## config.mk

```make
export PLATFORM = asap7
export DESIGN_NAME = tile_reset_seq_ctrl
export DESIGN_NICKNAME = d
export VERILOG_FILES = /design/src/rtl/tile_reset_pkg.sv /design/src/rtl/tile_reset_fsm.sv /design/src/rtl/tile_reset_seq_ctrl.sv
export SDC_FILE = /design/constraint.sdc
export NUM_CORES = 1
export LEC_CHECK = 0
export ABC_AREA = 1
export BUFFER_PORTS_ARGS = -buffer_cell BUFx2_ASAP7_75t_R
export CORE_ASPECT_RATIO = 0.8
export CORE_MARGIN = 1
export CORE_UTILIZATION = 45
export CORNER = WC
export DETAILED_ROUTE_END_ITERATION = 7
export PLACE_DENSITY = 0.73
export SLEW_MARGIN = 25
export SYNTH_ARGS = -nofsm -noshare
export SYNTH_HDL_FRONTEND = slang
export SYNTH_SLANG_ARGS = --single-unit
```

## constraint.sdc

```tcl
# times in ps, capacitances in fF
create_clock -name clock -period 675 [get_ports clock]
set_input_delay 33.75 -clock clock [delete_from_list [all_inputs] [get_ports clock]]
set_output_delay 33.75 -clock clock [all_outputs]
set_load 0.5 [all_outputs]
```

## src/rtl/tile_reset_pkg.sv

```systemverilog
// Shared types and register offsets for the per-tile reset controller.
package tile_reset_pkg;

  // Per-tile reset sequencing states
  typedef enum logic [1:0] {
    RUN    = 2'd0,
    HOLD   = 2'd1,
    PARKED = 2'd2
  } tile_state_e;

  // Byte offsets of the register map
  localparam int unsigned CTRL_BASE  = 32'h000;
  localparam int unsigned STATUS_OFF = 32'h100;
  localparam int unsigned PULSE_OFF  = 32'h108;
  localparam int unsigned BUSY_OFF   = 32'h110;

endpackage

```

## src/rtl/tile_reset_fsm.sv

```systemverilog
// One tile's reset sequencer: guarantees HOLD_CYCLES of reset, then parks or runs.
module tile_reset_fsm
  import tile_reset_pkg::*;
#(
  parameter int HOLD_CYCLES = 16
) (
  input  logic clock,
  input  logic reset_n,
  input  logic ctrl,
  input  logic pulse,
  output logic tile_reset,
  output logic busy
);

  localparam int CNT_W = $clog2(HOLD_CYCLES + 1);
  localparam logic [CNT_W-1:0] CNT_LAST = CNT_W'(HOLD_CYCLES - 1);

  tile_state_e state_q, state_d;
  logic [CNT_W-1:0] cnt_q, cnt_d;

  // State, hold counter and registered reset output; reset restarts a full hold
  always_ff @(posedge clock or negedge reset_n) begin
    if (!reset_n) begin
      state_q    <= HOLD;
      cnt_q      <= '0;
      tile_reset <= 1'b1;
    end else begin
      state_q    <= state_d;
      cnt_q      <= cnt_d;
      tile_reset <= (state_d != RUN);
    end
  end

  // Next state: pulses restart the hold, ctrl only picks where the hold exits to
  always_comb begin
    state_d = state_q;
    cnt_d   = cnt_q;
    case (state_q)
      RUN: begin
        if (pulse || ctrl) begin
          state_d = HOLD;
          cnt_d   = '0;
        end
      end
      HOLD: begin
        if (pulse) begin
          cnt_d = '0;
        end else if (cnt_q == CNT_LAST) begin
          state_d = ctrl ? PARKED : RUN;
          cnt_d   = '0;
        end else begin
          cnt_d = cnt_q + CNT_W'(1);
        end
      end
      PARKED: begin
        if (!ctrl) begin
          state_d = RUN;
        end
      end
      default: begin
        state_d = HOLD;
        cnt_d   = '0;
      end
    endcase
  end

  assign busy = (state_q == HOLD);

endmodule

```

## src/rtl/tile_reset_seq_ctrl.sv

```systemverilog
// Register-mapped per-tile reset controller with a single-beat request/response port.
module tile_reset_seq_ctrl
  import tile_reset_pkg::*;
#(
  parameter int                 N_TILES     = 6,
  parameter int                 HOLD_CYCLES = 16,
  parameter logic [N_TILES-1:0] RESET_INIT  = {N_TILES{1'b1}},
  parameter int                 ADDR_W      = 12,
  parameter int                 SRC_W       = 12
) (
  input  logic               clock,
  input  logic               reset_n,
  input  logic               req_valid,
  output logic               req_ready,
  input  logic               req_write,
  input  logic [ADDR_W-1:0]  req_addr,
  input  logic [63:0]        req_wdata,
  input  logic [7:0]         req_wmask,
  input  logic [SRC_W-1:0]   req_source,
  output logic               rsp_valid,
  input  logic               rsp_ready,
  output logic [63:0]        rsp_data,
  output logic [SRC_W-1:0]   rsp_source,
  output logic               rsp_denied,
  output logic [N_TILES-1:0] tile_reset
);

  localparam int WORD_W       = ADDR_W - 3;
  localparam int N_CTRL_WORDS = (N_TILES + 1) / 2;
  localparam logic [WORD_W-1:0] CTRL_WORD0  = WORD_W'(CTRL_BASE >> 3);
  localparam logic [WORD_W-1:0] STATUS_WORD = WORD_W'(STATUS_OFF >> 3);
  localparam logic [WORD_W-1:0] PULSE_WORD  = WORD_W'(PULSE_OFF >> 3);
  localparam logic [WORD_W-1:0] BUSY_WORD   = WORD_W'(BUSY_OFF >> 3);

  logic [WORD_W-1:0]  word_idx;
  logic [WORD_W-1:0]  ctrl_word;
  logic               accept;
  logic               hit_ctrl, hit_status, hit_pulse, hit_busy, hit_any;
  logic [N_TILES-1:0] ctrl_q, ctrl_d, pulse, tile_busy;
  logic [63:0]        rd_data;
  logic               unused_bits;

  assign word_idx   = req_addr[ADDR_W-1:3];
  assign ctrl_word  = word_idx - CTRL_WORD0;
  assign hit_ctrl   = (word_idx >= CTRL_WORD0) && (ctrl_word < WORD_W'(N_CTRL_WORDS));
  assign hit_status = (word_idx == STATUS_WORD);
  assign hit_pulse  = (word_idx == PULSE_WORD);
  assign hit_busy   = (word_idx == BUSY_WORD);
  assign hit_any    = hit_ctrl | hit_status | hit_pulse | hit_busy;
  assign req_ready  = !rsp_valid || rsp_ready;
  assign accept     = req_valid && req_ready;
  assign unused_bits = ^{req_addr[2:0], req_wdata, req_wmask};

  // Next CTRL value; fed straight to the tiles so a write acts on its accept edge
  always_comb begin
    ctrl_d = ctrl_q;
    if (accept && req_write && hit_ctrl) begin
      for (int i = 0; i < N_TILES; i++) begin
        if (ctrl_word == WORD_W'(i / 2) && req_wmask[(i % 2) * 4]) begin
          ctrl_d[i] = req_wdata[(i % 2) * 32];
        end
      end
    end
  end

  // Self-clearing pulse triggers, one per tile, gated by the byte mask
  always_comb begin
    pulse = '0;
    for (int i = 0; i < N_TILES; i++) begin
      pulse[i] = accept && req_write && hit_pulse && req_wdata[i] && req_wmask[i / 8];
    end
  end

  // Read mux over the pre-update register state
  always_comb begin
    rd_data = '0;
    if (hit_ctrl) begin
      for (int i = 0; i < N_TILES; i++) begin
        if (ctrl_word == WORD_W'(i / 2)) begin
          rd_data[(i % 2) * 32] = ctrl_q[i];
        end
      end
    end else if (hit_status) begin
      rd_data[N_TILES-1:0] = tile_reset;
    end else if (hit_busy) begin
      rd_data[N_TILES-1:0] = tile_busy;
    end
  end

  // Sticky CTRL bits
  always_ff @(posedge clock or negedge reset_n) begin
    if (!reset_n) begin
      ctrl_q <= RESET_INIT;
    end else begin
      ctrl_q <= ctrl_d;
    end
  end

  // One-entry response buffer, held until the consumer takes it
  always_ff @(posedge clock or negedge reset_n) begin
    if (!reset_n) begin
      rsp_valid  <= 1'b0;
      rsp_data   <= '0;
      rsp_source <= '0;
      rsp_denied <= 1'b0;
    end else if (accept) begin
      rsp_valid  <= 1'b1;
      rsp_data   <= req_write ? 64'd0 : rd_data;
      rsp_source <= req_source;
      rsp_denied <= !hit_any;
    end else if (rsp_ready) begin
      rsp_valid <= 1'b0;
    end
  end

  for (genvar g = 0; g < N_TILES; g++) begin : g_tile
    tile_reset_fsm #(
      .HOLD_CYCLES(HOLD_CYCLES)
    ) u_fsm (
      .clock      (clock),
      .reset_n    (reset_n),
      .ctrl       (ctrl_d[g]),
      .pulse      (pulse[g]),
      .tile_reset (tile_reset[g]),
      .busy       (tile_busy[g])
    );
  end

endmodule
```

# ---- Word-level counts from Yosys, hierarchy flattened
# Index checks and enable logic that the tools add are counted.
dict set report word_totals {
  inputBits 101
  ff_bits 132
  elab_cells 200
}
dict set report classes {
  n_lt_le_gt_ge 1
  mux 81
  n_reduce_logical 51
  eq_ne 29
  add_sub_neg 6
  n_bitwise 9
}
# op n
set ops {}
lappend ops {{2-to-1 mux 5 bit} 19}
lappend ops {{case mux 5 bit (3 select lines)} 6}
lappend ops {{2-to-1 mux 2 bit} 30}
lappend ops {{case mux 2 bit (3 select lines)} 6}
lappend ops {{2-to-1 mux 33 bit} 1}
lappend ops {{adder 5 x 1 -> 5 bit (second input constant)} 6}
lappend ops {{equality test 5 x 4 -> 1 bit (second input constant)} 6}
lappend ops {{equality test 9 x 6 -> 1 bit (second input constant)} 3}
lappend ops {{logical AND 1 bit} 22}
lappend ops {{2-to-1 mux 6 bit} 3}
lappend ops {{2-to-1 mux 1 bit} 16}
lappend ops {{nonzero test 2 bit} 7}
lappend ops {{equality test 2 x 1 -> 1 bit (second input constant)} 6}
lappend ops {{equality test 2 bit (second input constant)} 6}
lappend ops {{logical NOT 2 bit} 6}
lappend ops {{!= test 2 x 1 -> 1 bit (second input constant)} 6}
lappend ops {{AND reduction 2 bit} 6}
lappend ops {{equality test 9 x 1 -> 1 bit (second input constant)} 1}
lappend ops {{equality test 9 x 2 -> 1 bit (second input constant)} 1}
lappend ops {{logical NOT 9 bit} 1}
lappend ops {{less-than comparator 9 x 2 -> 1 bit (second input constant)} 1}
lappend ops {{logical OR 1 bit} 7}
lappend ops {{NOT 1 bit} 6}
lappend ops {{OR 1 bit} 3}
lappend ops {{logical NOT 1 bit} 2}

# ---- Logic depth before layout (Yosys ltp)
# Gate-level depths: netlist (run 1).
dict set report logic_depth {
  depth_word 11
  depth_mapped 12
  mapped_depth_nobuf 11
}

# ---- By module
# From an unflattened synthesis (run 1), not the netlist that was laid out.
dict set report hier_totals {
  hier_cells 505
  area_unflattened_um2 68.220
}
# module seq_area_each_um2 cells_each n_inst area_each_um2
set by_module_without_submodules {}
lappend by_module_without_submodules {tile_reset_fsm 3.033 44 6 6.619}
lappend by_module_without_submodules {tile_reset_seq_ctrl 10.235 241 1 28.504}

# ---- Least setup slack after synthesis (run 1)
# Ideal clock, no wire load.
dict set report synth_timing {
  path_type {reg-to-reg}
  startpoint {register rsp_valid}
  endpoint {register g_tile[3].u_fsm.tile_reset}
  required_ps 638.2
  t_arrival_ps 448.4
  path_stages_with_launch 11
  n_path_buf 1
  slack_ps 189.9
  cell_sequence {DFFASRHQNx1 -> OAI21x1 -> NOR3x2 -> NAND2x2 -> BUFx6f -> NOR2x2 -> INVx1 -> NAND2x1 -> INVx1 -> OAI21x1 -> NAND2x1}
}
dict set report synth_between {
  elab_chain_cells 11
  elab_cells_between_ends 17
}
# element line_no
set synth_rtl {}
lappend synth_rtl {{from (decl)} tile_reset_seq_ctrl.sv:20} ;# output logic rsp_valid,
lappend synth_rtl {{from (signal assigned)} tile_reset_seq_ctrl.sv:102} ;# rsp_valid <= 1'b0;
lappend synth_rtl {{from (signal assigned)} tile_reset_seq_ctrl.sv:107} ;# rsp_valid <= 1'b1;
lappend synth_rtl {{from (signal assigned)} tile_reset_seq_ctrl.sv:112} ;# rsp_valid <= 1'b0;
lappend synth_rtl {{logical NOT 1 bit (*)} tile_reset_seq_ctrl.sv:50} ;# assign req_ready = !rsp_valid || rsp_ready;
lappend synth_rtl {{logical OR 1 bit (*)} tile_reset_seq_ctrl.sv:50}
lappend synth_rtl {{logical AND 1 bit (*)} tile_reset_seq_ctrl.sv:51} ;# assign accept = req_valid && req_ready;
lappend synth_rtl {{logical AND 1 bit (*)} {tile_reset_seq_ctrl.sv:57, tile_reset_seq_ctrl.sv:70}}
lappend synth_rtl {{logical AND 1 bit (on tied branches)} {tile_reset_seq_ctrl.sv:57, tile_reset_seq_ctrl.sv:70}}
lappend synth_rtl {{2-to-1 mux 6 bit or logical AND 1 bit (tied branches)} {tile_reset_seq_ctrl.sv:57, tile_reset_seq_ctrl.sv:70}}
lappend synth_rtl {{2-to-1 mux 2 bit or logical AND 1 bit (tied branches)} {tile_reset_fsm.sv:49, tile_reset_seq_ctrl.sv:70}}
lappend synth_rtl {{2-to-1 mux 2 bit or logical OR 1 bit (tied branches)} {tile_reset_fsm.sv:48, tile_reset_fsm.sv:40}}
lappend synth_rtl {{2-to-1 mux 2 bit (on tied branches)} {tile_reset_fsm.sv:46, tile_reset_fsm.sv:40}}
lappend synth_rtl {{case mux 2 bit (3 select lines) (*)} tile_reset_fsm.sv:38} ;# case (state_q)
lappend synth_rtl {{nonzero test 2 bit (*)} tile_reset_fsm.sv:30} ;# tile_reset <= (state_d != RUN);
lappend synth_rtl {{to (signal assigned)} tile_reset_fsm.sv:30}
lappend synth_rtl {{to (decl)} tile_reset_fsm.sv:11} ;# output logic tile_reset,
# Every way passes the cells marked *; elsewhere a longest branch is shown, timed or not.
# A chain may end at the register's enable or synchronous reset.

# ---- Final worst setup path (run 1)
dict set report layout_timing {
  startpoint {register rsp_valid}
  endpoint {register g_tile[5].u_fsm.tile_reset}
}
dict set report layout_between {
  elab_chain_cells 11
  elab_cells_between_ends 17
}
# element line_no
set layout_rtl {}
lappend layout_rtl {{logical NOT 1 bit (*)} tile_reset_seq_ctrl.sv:50}
lappend layout_rtl {{logical OR 1 bit (*)} tile_reset_seq_ctrl.sv:50}
lappend layout_rtl {{logical AND 1 bit (*)} tile_reset_seq_ctrl.sv:51}
lappend layout_rtl {{logical AND 1 bit (*)} {tile_reset_seq_ctrl.sv:57, tile_reset_seq_ctrl.sv:70}}
lappend layout_rtl {{logical AND 1 bit (on tied branches)} {tile_reset_seq_ctrl.sv:57, tile_reset_seq_ctrl.sv:70}}
lappend layout_rtl {{2-to-1 mux 6 bit or logical AND 1 bit (tied branches)} {tile_reset_seq_ctrl.sv:57, tile_reset_seq_ctrl.sv:70}}
lappend layout_rtl {{2-to-1 mux 2 bit or logical AND 1 bit (tied branches)} {tile_reset_fsm.sv:49, tile_reset_seq_ctrl.sv:70}}
lappend layout_rtl {{2-to-1 mux 2 bit or logical OR 1 bit (tied branches)} {tile_reset_fsm.sv:48, tile_reset_fsm.sv:40}}
lappend layout_rtl {{2-to-1 mux 2 bit (on tied branches)} {tile_reset_fsm.sv:46, tile_reset_fsm.sv:40}}
lappend layout_rtl {{case mux 2 bit (3 select lines) (*)} tile_reset_fsm.sv:38}
lappend layout_rtl {{nonzero test 2 bit (*)} tile_reset_fsm.sv:30}
lappend layout_rtl {{to (signal assigned)} tile_reset_fsm.sv:30}
lappend layout_rtl {{to (decl)} tile_reset_fsm.sv:11}
# Marked as above.

==> results.sh, run 1 <==
export IMPL_outcome="finished, final reports clean"
export IMPL_post_cts_resize_count=0
export IMPL_list_of_most_frequent_post_synthesis_cells="INVx1, DFFASRHQNx1, NAND2x1, BUFx2, NOR2x1"
export IMPL_synth_largest_type_area_fraction_pct=39.64
export IMPL_mappedNetlistArea_sq_um=71.72
export IMPL_synth_most_common_cell="INVx1"
export IMPL_timing_final_hold_violations=0
export IMPL_synth_seq_area_share_pct=39.64
export IMPL_detail_route_first_pass_iterations=2
export IMPL_synth_ff_type="DFFASRHQNx1"
export IMPL_die_area_sq_um=214.2
export IMPL_synth_top_cells_by_area="DFFASRHQNx1, NAND2x1, INVx1, BUFx2, AOI21x1"
export IMPL_ys_ff_latch=75
export IMPL_numCtsBuffers=9
export IMPL_drt_m2_wl_microns=453
export IMPL_fin_setup_tns_ps=0
export IMPL_ir_drop_mv=2.057
export IMPL_fmax_mhz=1950
export IMPL_critical_path_startpoint="rsp_valid"
export IMPL_drive_gt1_share_pct=22.61
export IMPL_h_tree_level_count=3
export IMPL_remaining_drc_errors=0
export IMPL_finalSetupViolCount=0
export IMPL_clockBufferDepth=2
export IMPL_holdCritStartpoint="req_wdata[4]"
export IMPL_core_sq_um=155.4
export IMPL_regToRegStartpoint="rsp_valid"
export IMPL_detailedPlacementHpwl_mm=1.020
export IMPL_num_vias=4962
export IMPL_min_period_ps=512.8
export IMPL_viasPerCell=5.858
export IMPL_io_pins=186
export IMPL_effective_utilization_at_floorplan_pct=46.14
export IMPL_total_leakage_power_nw=746.5
export IMPL_maxCapViolCount=0
export IMPL_cp_buffers_inverters=2
export IMPL_grt_max_degree=40
export IMPL_grt_use_total_pct=7.658
export IMPL_placedInstanceArea_sq_um=79.67
export IMPL_grt_remaining_overflow=0
export IMPL_place_congestion=0.5593
export IMPL_crit_type="register to register"
export IMPL_timing_critical_path_max_delay_family="simple AND/OR/NAND/NOR gates"
export IMPL_final_nets=861
export IMPL_fin_skew_ps=6.517
export IMPL_worst_setup_hold_path_clk_slew_ps=38
export IMPL_m3WireLength_microns=646
export IMPL_fp_dieW_microns=16.11
export IMPL_number_of_pins_exceeding_their_max_slew_limit_in_the_final_report=0
export IMPL_area_growth_synth_to_final_pct=17.28
export IMPL_yosys_synthesis_warning_count=1
export IMPL_synthesis_instances=584
export IMPL_postSynthAreaPerCell_sq_um=0.1228
export IMPL_timing_slew_headroom_pct=43.72
export IMPL_floorplan_die_height_microns=13.29
export IMPL_layout_filler_cells=833
export IMPL_wl_m4_microns=140
export IMPL_post_cts_repair_setup_buffers=0
export IMPL_via_count_of_the_first_global_routing_pass=4789
export IMPL_delay_of_the_slowest_cell_on_the_worst_path_ps=106
export IMPL_timing_critical_path_slowest_stage_cell="DFFASRHQNx1"
export IMPL_clock_tree_from_tritoncts="built"
export IMPL_least_margin_pin_slew_ps=180.1
export IMPL_hold_path_class="primary input to register"
export IMPL_proportion_of_register_bits_with_asynchronous_set_or_reset_after_synthesis_pct=100.0
export IMPL_routed_wire_length_per_instance_microns=1.535
export IMPL_io_buffers=62
export IMPL_timing_hold_ws_ps=5.298
export IMPL_final_design_area_no_fill_sq_um=84.11
export IMPL_synth_top_cell_by_area="DFFASRHQNx1"
export IMPL_worst_path_max_fanout=12
export IMPL_critical_path_data_required_time_ps=741
export IMPL_worstSetupStartpointType="register"
export IMPL_post_cts_hold_buffer_count=37
export IMPL_placementRows=41
export IMPL_report_power_total_uw=405.3
export IMPL_grt_first_pass_wirelength_mm=2.153
export IMPL_clockRootBuffer="BUFx4"
export IMPL_worstPathArrival_ps=579
export IMPL_synthDistinctLibCells=26
export IMPL_antenna_cells=0
export IMPL_critical_path_endpoint_type="register"
export IMPL_wl_mm=1.300
export IMPL_grt_setup_unrepaired="false"
export IMPL_power_density_nw_per_um2=4819
export IMPL_final_antenna_net_count=0
export IMPL_cp_cell_sequence="OAI21x1, NOR3x2, NAND2x2, NOR2x1, INVx1, NAND2x1, INVx1, OAI21x1, NAND2x1"
export IMPL_portion_of_the_clock_cycle_consumed_by_the_worst_path_in_the_final_layout_pct=75.98
export IMPL_clock_sinks=75
export IMPL_first_iteration_detailed_routing_drc_count=80
export IMPL_worst_skew_pair_late_latency_ps=95
## flip-flops by register name (all words and copies together), names as in the netlist
name / count
ctrl_q: 6
g_tile.u_fsm.cnt_q: 30
g_tile.u_fsm.state_q: 12
g_tile.u_fsm.tile_reset: 6
rsp_data: 7
rsp_denied: 1
rsp_source: 12
rsp_valid: 1
## cell usage in the layout, fill, tap and decap left out, types with 32 or more instances in the layout
master and n:
TIEHIx1 75, AOI21x1 37, DFFASRHQNx1 75, NOR2x1 47, BUFx2 100, NAND2x1 71, TIELOx1 57, AND2x2 32
OAI21x1 32, INVx1 124
## metal layers
metal	track usage [%]	vias up	part of all wire, %
M7	0	-	0
M6	0	0	0
M5	2.462	0	4.5
M4	3.110	89	11
M3	15.34	301	50
M2	16.71	2629	35
M1	-	1943	-
## cell families (layout without fill, tap and decap cells)
logic type / count (synthesis) / after routing / synth area share [%]
buf+inv: 194 / 245 / 14.72
flops: 75 / 75 / 39.64
other cells: 2 / 132 / 0.1220
compound gates: 100 / 100 / 16.14
simple gates: 201 / 201 / 26.69
xor+xnor: 12 / 12 / 2.683
## final timing paths
kind	endpoint	slack, ps	depth (start not counted)
setup / recovery	g_tile[5].u_fsm.tile_reset	162	9
hold / removal	g_tile[4].u_fsm.state_q[0]	5	5
setup reg to reg	g_tile[5].u_fsm.tile_reset	162	9
hold reg to reg	g_tile[3].u_fsm.cnt_q[4]	78	1
max in group asynchronous	g_tile[1].u_fsm.state_q[1]	517	5
min in group asynchronous	ctrl_q[0]	12	4
## area by class of cell
| cell class | instances | area, sq um | share of cell area [%] |
|---|---|---|---|
| clock buffers | 9 | 0.9185 | 1.092 |
| clock inverters | 7 | 0.8311 | 0.9880 |
| inverters | 127 | 5.599 | 6.656 |
| multi-input cells | 313 | 32.64 | 38.81 |
| flip-flops and latches | 75 | 28.43 | 33.80 |
| well taps | 82 | 2.391 | 2.843 |
| tie cells | 132 | 5.774 | 6.864 |
| repair buffers | 102 | 7.523 | 8.944 |
## per-stage QoR
stage	cells	util (%)	worst slack [ps]
after floorplan	714	-	189.9
final	847	54.12	162.2
after detailed placement	794	51.26	164.4
after global routing	847	54.12	134.0
after CTS	847	54.12	155.2
after global placement	794	51.26	167.5
## tightest hold or removal path, stage by stage
cell and delay (ps):
BUFx2 26, NAND2x1 22, AOI21x1 17, AOI21x1 16, INVx1 12
## report_power, final
group / internal (mW) / switching (mW)
Sequential: 0.124 / 0.0222
Combinational: 0.0911 / 0.104
Clock: 0.0232 / 0.0394
Total: 0.239 / 0.166
Power figures use the tool's default switching activity.
==> run 2, diff against run 1 <==
Clock period 675 ps to 496 ps, I/O delays scaled along.
==> run 2 against run 1 <==
Net effect:
- via count is 2.7% higher
- wire length rose by 5.9%
- combinational power is 38% higher
- non-clock buffer count rose by 14
- final cell count grew 1.7%
- sequential share of layout area shrank 0.42 points
- fmax increased by 10%
- power grew 39%
- first-iteration DRC count increased by 10%
- count of clock-buffer cells in the layout rose by 4
==> results.sh, run 2 (same netlist as run 1, synthesis figures left out) <==
export IMPL_worst_skew_pair_late_latency_ps=95
export IMPL_holdCritStartpoint="req_wdata[0]"
export IMPL_die_area_sq_um=214.2
export IMPL_wl_mm=1.377
export IMPL_rr_endpoint="g_tile[0].u_fsm.tile_reset"
export IMPL_p_comb_share_pct=47.9
export IMPL_timing_critical_path_max_delay_family="simple AND/OR/NAND/NOR gates"
export IMPL_clock_sinks=75
export IMPL_regToRegStartpoint="rsp_valid"
export IMPL_worst_setup_hold_path_clk_slew_ps=36
export IMPL_first_iteration_detailed_routing_drc_count=88
export IMPL_portion_of_the_clock_cycle_consumed_by_the_worst_path_in_the_final_layout_pct=93.83
export IMPL_timing_slew_headroom_pct=44.79
export IMPL_effective_utilization_at_floorplan_pct=46.14
export IMPL_grt_first_pass_wirelength_mm=2.237
export IMPL_fin_setup_tns_ps=0
export IMPL_cp_buffers_inverters=2
export IMPL_area_growth_synth_to_final_pct=18.74
export IMPL_detail_route_first_pass_iterations=2
export IMPL_final_nets=875
export IMPL_drt_m2_wl_microns=491
export IMPL_r2r_cells=9
export IMPL_number_of_pins_exceeding_their_max_slew_limit_in_the_final_report=0
export IMPL_report_power_total_uw=564.5
export IMPL_grt_remaining_overflow=0
export IMPL_clockRootBuffer="BUFx4"
export IMPL_placementRows=41
export IMPL_total_leakage_power_nw=768.8
export IMPL_power_density_nw_per_um2=6628
export IMPL_min_period_ps=465.4
export IMPL_io_pins=186
export IMPL_final_design_area_no_fill_sq_um=85.16
export IMPL_clock_group_share_of_total_power_pct=16.7
export IMPL_fin_util_pct=54.79
export IMPL_numCtsBuffers=9
export IMPL_sequentialPowerShare_pct=35.4
export IMPL_timing_critical_path_slowest_stage_cell="DFFASRHQNx1"
export IMPL_floorplan_die_height_microns=13.29
export IMPL_max_flop_register="g_tile.u_fsm.cnt_q"
export IMPL_grt_use_total_pct=8.036
export IMPL_wl_m4_microns=138
export IMPL_delay_of_the_slowest_cell_on_the_worst_path_ps=105
export IMPL_final_antenna_net_count=0
export IMPL_clock_tree_from_tritoncts="built"
export IMPL_critical_path_endpoint_type="register"
export IMPL_fp_dieW_microns=16.11
export IMPL_detailedPlacementHpwl_mm=1.076
export IMPL_via_count_of_the_first_global_routing_pass=4827
export IMPL_most_common_layout_cells="INVx1, BUFx2, DFFASRHQNx1, TIEHIx1, NAND2x1"
export IMPL_fin_skew_ps=6.825
export IMPL_timing_final_hold_violations=0
export IMPL_clockBufferDepth=2
export IMPL_ir_drop_mv=2.393
export IMPL_place_congestion=0.5518
export IMPL_worstPathArrival_ps=531
export IMPL_num_vias=5097
export IMPL_cp_cell_sequence="OAI21x1, NOR3x2, NAND2x2, NOR2x1, INVx1, NAND2x1, INVx1, OAI21x1, NAND2x1"
export IMPL_least_margin_pin_slew_ps=176.7
export IMPL_outcome="finished, final reports clean"
export IMPL_worst_path_max_fanout=8
export IMPL_post_cts_repair_setup_buffers=0
export IMPL_crit_type="register to register"
export IMPL_drive_gt1_share_pct=24.01
export IMPL_maxCapViolCount=0
export IMPL_critical_path_data_required_time_ps=562
export IMPL_layout_top_registers="g_tile.u_fsm.cnt_q x30, g_tile.u_fsm.state_q x12, rsp_source x12"
export IMPL_placedInstanceArea_sq_um=80.07
export IMPL_finalSetupViolCount=0
export IMPL_m3WireLength_microns=676
export IMPL_worstSetupStartpointType="register"
export IMPL_most_common_cell_after_layout_fill_and_taps_aside="INVx1"
export IMPL_min_path_cells=4
export IMPL_remaining_drc_errors=0
export IMPL_internal_power_uw=340.6
export IMPL_antenna_cells=0
export IMPL_fmax_mhz=2149
export IMPL_largest_reg_flops=30
export IMPL_swShare_pct=39.53
export IMPL_min_delay_worst_endpoint="ctrl_q[2]"
export IMPL_core_sq_um=155.4
export IMPL_routed_wire_length_per_instance_microns=1.599
export IMPL_hold_path_class="primary input to register"
export IMPL_ff2ff_setup_slack_ps=31
export IMPL_p_sw_uw=223.1
export IMPL_io_buffers=62
export IMPL_grt_max_degree=24
export IMPL_h_tree_level_count=3
export IMPL_grt_setup_unrepaired="false"
export IMPL_viasPerCell=5.920
==> run 2: area by class of cell <==
class	count	area, sq um
inverter	127	5.599
sequential	75	28.43
multi-input combinational	313	32.64
clock inverter	3	0.2333
timing repair buffer	116	8.544
clock buffer	13	1.545
tie	132	5.774
fill	826	70.26
tap	82	2.391
==> run 2: routing by layer <==
metal	up-vias	part of all wire, %	global-route usage [%]
M1	1972	-	-
M6	0	0	0
M5	0	5.1	2.996
M4	95	10	2.691
M7	-	0	0
M3	296	49	16.03
M2	2734	36	17.78
==> run 2: power by group through the flow <==
stage	Sequential [mW]	Combinational, mW	Clock [mW]
floorplan	0.200	0.238	0
global placement	0.202	0.258	0
detailed placement	0.203	0.265	0
CTS	0.200	0.270	0.0958
global route	0.202	0.286	0.101
finish	0.200	0.270	0.0944
==> run 2: how the worst max path moves through the flow <==
stage	start	end	slack (ps)	depth (start not counted)
2_1_floorplan	rsp_valid	g_tile[3].u_fsm.tile_reset	11	10
3_3_place_gp	rsp_valid	g_tile[5].u_fsm.cnt_q[1]	33	8
3_5_place_dp	rsp_valid	g_tile[5].u_fsm.cnt_q[1]	29	8
4_1_cts	rsp_valid	g_tile[5].u_fsm.cnt_q[1]	19	8
5_1_grt	rsp_valid	g_tile[5].u_fsm.tile_reset	6	9
6_report	rsp_valid	g_tile[0].u_fsm.tile_reset	31	9
==> run 2: tightest hold or removal path, delay by kind of cell <==
kind,cells,cell delay [ps]
simple gates,2,46
buf+inv,2,56
==> run 2: what timing repair did <==
action	CTS	global route
hold endpoints to repair	55	6
setup endpoints to repair	0	2
hold buffers	40	5
resized for setup	0	1
==> run 2: per-stage QoR <==
step	instances	hold slack, ps	worst slack, ps
floorplan	714	-18.04	10.88
global placement	800	61.05	32.81
detailed placement	800	61.67	29.35
CTS	856	3.617	18.84
global route	861	1.903	6.358
finish	861	9.035	30.60
==> run 3, diff against run 2 <==
Settings changed: CORE_UTILIZATION 45 to 53, PLACE_DENSITY 0.73 to 0.83, SLEW_MARGIN 25 to 0, TNS_END_PERCENT from default to 5.
==> run 3 against run 2 <==
Net effect:
- cell area is 1.2% lower
- sequential share of layout area is 0.42 points higher
- first-iteration DRC count is 18% higher
- final cell count is 1.9% lower
- clock skew is 0.73 ps higher
- critical path depth is 1 higher
- non-clock buffer count is 10 lower
- critical endpoint is now g_tile[1].u_fsm.tile_reset
- largest cell class unchanged
- highest routed layer unchanged
==> results.sh, run 3 (same netlist as run 1, synthesis figures left out) <==
export IMPL_p_sw_uw=224.7
export IMPL_largest_reg_flops=30
export IMPL_worst_skew_pair_late_latency_ps=94
export IMPL_io_buffers=62
export IMPL_wl_mm=1.332
export IMPL_fmax_mhz=2125
export IMPL_power_density_nw_per_um2=6550
export IMPL_place_congestion=0.5459
export IMPL_detailedPlacementHpwl_mm=1.048
export IMPL_worst_path_max_fanout=8
export IMPL_drive_gt1_share_pct=23.02
export IMPL_h_tree_level_count=3
export IMPL_detail_route_first_pass_iterations=2
export IMPL_grt_max_degree=33
export IMPL_internal_power_uw=325.5
export IMPL_total_leakage_power_nw=755.8
export IMPL_sequentialPowerShare_pct=36.2
export IMPL_dp_slack_ps=25.81
export IMPL_portion_of_the_clock_cycle_consumed_by_the_worst_path_in_the_final_layout_pct=94.90
export IMPL_routed_wire_length_per_instance_microns=1.576
export IMPL_most_common_layout_cells="INVx1, BUFx2, DFFASRHQNx1, TIEHIx1, NAND2x1"
export IMPL_fin_skew_ps=7.558
export IMPL_grt_use_total_pct=9.131
export IMPL_grt_remaining_overflow=0
export IMPL_p_comb_share_pct=48.8
export IMPL_layout_top_registers="g_tile.u_fsm.cnt_q x30, g_tile.u_fsm.state_q x12, rsp_source x12"
export IMPL_antenna_cells=0
export IMPL_finalSetupViolCount=0
export IMPL_number_of_pins_exceeding_their_max_slew_limit_in_the_final_report=0
export IMPL_worstPathArrival_ps=534
export IMPL_max_flop_register="g_tile.u_fsm.cnt_q"
export IMPL_swShare_pct=40.78
export IMPL_via_count_of_the_first_global_routing_pass=4844
export IMPL_final_antenna_net_count=0
export IMPL_fp_dieW_microns=15.01
export IMPL_grt_setup_unrepaired="false"
export IMPL_worstSetupStartpointType="register"
export IMPL_die_area_sq_um=186.1
export IMPL_maxCapViolCount=0
export IMPL_regToRegStartpoint="rsp_valid"
export IMPL_m3WireLength_microns=663
export IMPL_timing_final_hold_violations=0
export IMPL_placementRows=38
export IMPL_first_iteration_detailed_routing_drc_count=104
export IMPL_wl_m4_microns=154
export IMPL_critical_path_data_required_time_ps=559
export IMPL_worst_setup_slack_final_ps=25.31
export IMPL_effective_utilization_at_floorplan_pct=53.94
export IMPL_most_common_cell_after_layout_fill_and_taps_aside="INVx1"
export IMPL_outcome="finished, final reports clean"
export IMPL_critical_path_startpoint="rsp_valid"
export IMPL_clock_sinks=75
export IMPL_clockRootBuffer="BUFx4"
export IMPL_clock_group_share_of_total_power_pct=15.0
export IMPL_least_margin_pin_slew_ps=226.9
export IMPL_fin_setup_tns_ps=0
export IMPL_hold_path_class="primary input to register"
export IMPL_min_period_ps=470.7
export IMPL_crit_type="register to register"
export IMPL_clock_tree_from_tritoncts="built"
export IMPL_io_pins=186
export IMPL_num_vias=4978
export IMPL_holdCritStartpoint="req_wdata[2]"
export IMPL_final_nets=865
export IMPL_timing_slew_headroom_pct=29.11
export IMPL_clockBufferDepth=2
export IMPL_area_growth_synth_to_final_pct=17.26
export IMPL_core_sq_um=133.0
export IMPL_layout_filler_cells=653
export IMPL_worst_setup_hold_path_clk_slew_ps=39
export IMPL_grt_first_pass_wirelength_mm=2.229
export IMPL_drt_m2_wl_microns=454
export IMPL_critical_path_endpoint_type="register"
export IMPL_numCtsBuffers=9
export IMPL_remaining_drc_errors=0
export IMPL_viasPerCell=5.891
export IMPL_ir_drop_mv=2.188
export IMPL_floorplan_die_height_microns=12.40
-- run 3: changes by cell type in the layout (fill, tap and decap cells not counted), sizes merged --
cell and delta:
BUF -13, INV +3
-- run 3: cell type report --
type | count | area, sq um | share of cell area [%]
timing repair buffer | 106 | 7.946 | 9.449
tap | 76 | 2.216 | 2.635
sequential | 75 | 28.43 | 33.81
inverter | 127 | 5.599 | 6.657
clock inverter | 6 | 0.4957 | 0.5895
tie | 132 | 5.774 | 6.865
multi-input combinational | 313 | 32.64 | 38.82
clock buffer | 10 | 0.9914 | 1.179
-- run 3: final timing paths --
path	slack (ps)	depth (start not counted)	endpoint
max	25	10	g_tile[1].u_fsm.tile_reset
min	0.5	5	g_tile[2].u_fsm.cnt_q[2]
max reg2reg	25	10	g_tile[1].u_fsm.tile_reset
min reg2reg	80	1	g_tile[1].u_fsm.cnt_q[4]
max in group asynchronous	322	5	g_tile[2].u_fsm.tile_reset
min in group asynchronous	24	5	g_tile[0].u_fsm.cnt_q[4]
-- run 3: stage by stage --
| stage | hold WS, ps | instances | power (mW) | utilization [%] | area, sq um |
|---|---|---|---|---|---|
| 3_3_place_gp | 57.36 | 792 | 0.4588 | 60.08 | 79.88 |
| 4_1_cts | 0.09454 | 843 | 0.5512 | 63.11 | 83.92 |
| 3_5_place_dp | 57.70 | 792 | 0.4669 | 60.08 | 79.88 |
| 6_report | 0.5300 | 845 | 0.5509 | 63.25 | 84.10 |
| 5_1_grt | 0.05064 | 845 | 0.5754 | 63.25 | 84.10 |
| 2_1_floorplan | -18.04 | 714 | 0.4379 | - | 77.41 |
-- run 3: critical path, cell delays in order, from the launching register on --
cell	delay (ps)
DFFASRHQNx1	105
OAI21x1	48
NOR3x2	41
NAND2x2	61
BUFx3	58
NOR2x2	30
INVx2	21
NAND2x1	14
INVx1	14
OAI21x1	19
NAND2x1	26
-- run 3: per-layer routing --
layer | part of all wire, % | track usage (%) | vias to the layer above
M1 | - | - | 1951
M2 | 34 | 20.35 | 2632
M3 | 50 | 18.66 | 326
M4 | 12 | 2.995 | 69
M5 | 4.4 | 2.805 | 0
M6 | 0 | 0 | 0
M7 | 0 | 0 | -
-- run 3: what timing repair did --
action	in CTS	in global routing
hold buffers	35	2
gates resized for setup	0	1
hold endpoints to repair	54	2
endpoints found under the setup margin	0	6
setup buffers	0	0
-- run 3: power groups by stage --
stage,Clock (mW),Sequential [mW],Combinational (mW)
after detailed placement,0,0.203,0.264
after CTS,0.0834,0.200,0.268
after global routing,0.0877,0.202,0.285
final,0.0826,0.200,0.269
after floorplan,0,0.200,0.238
after global placement,0,0.201,0.257
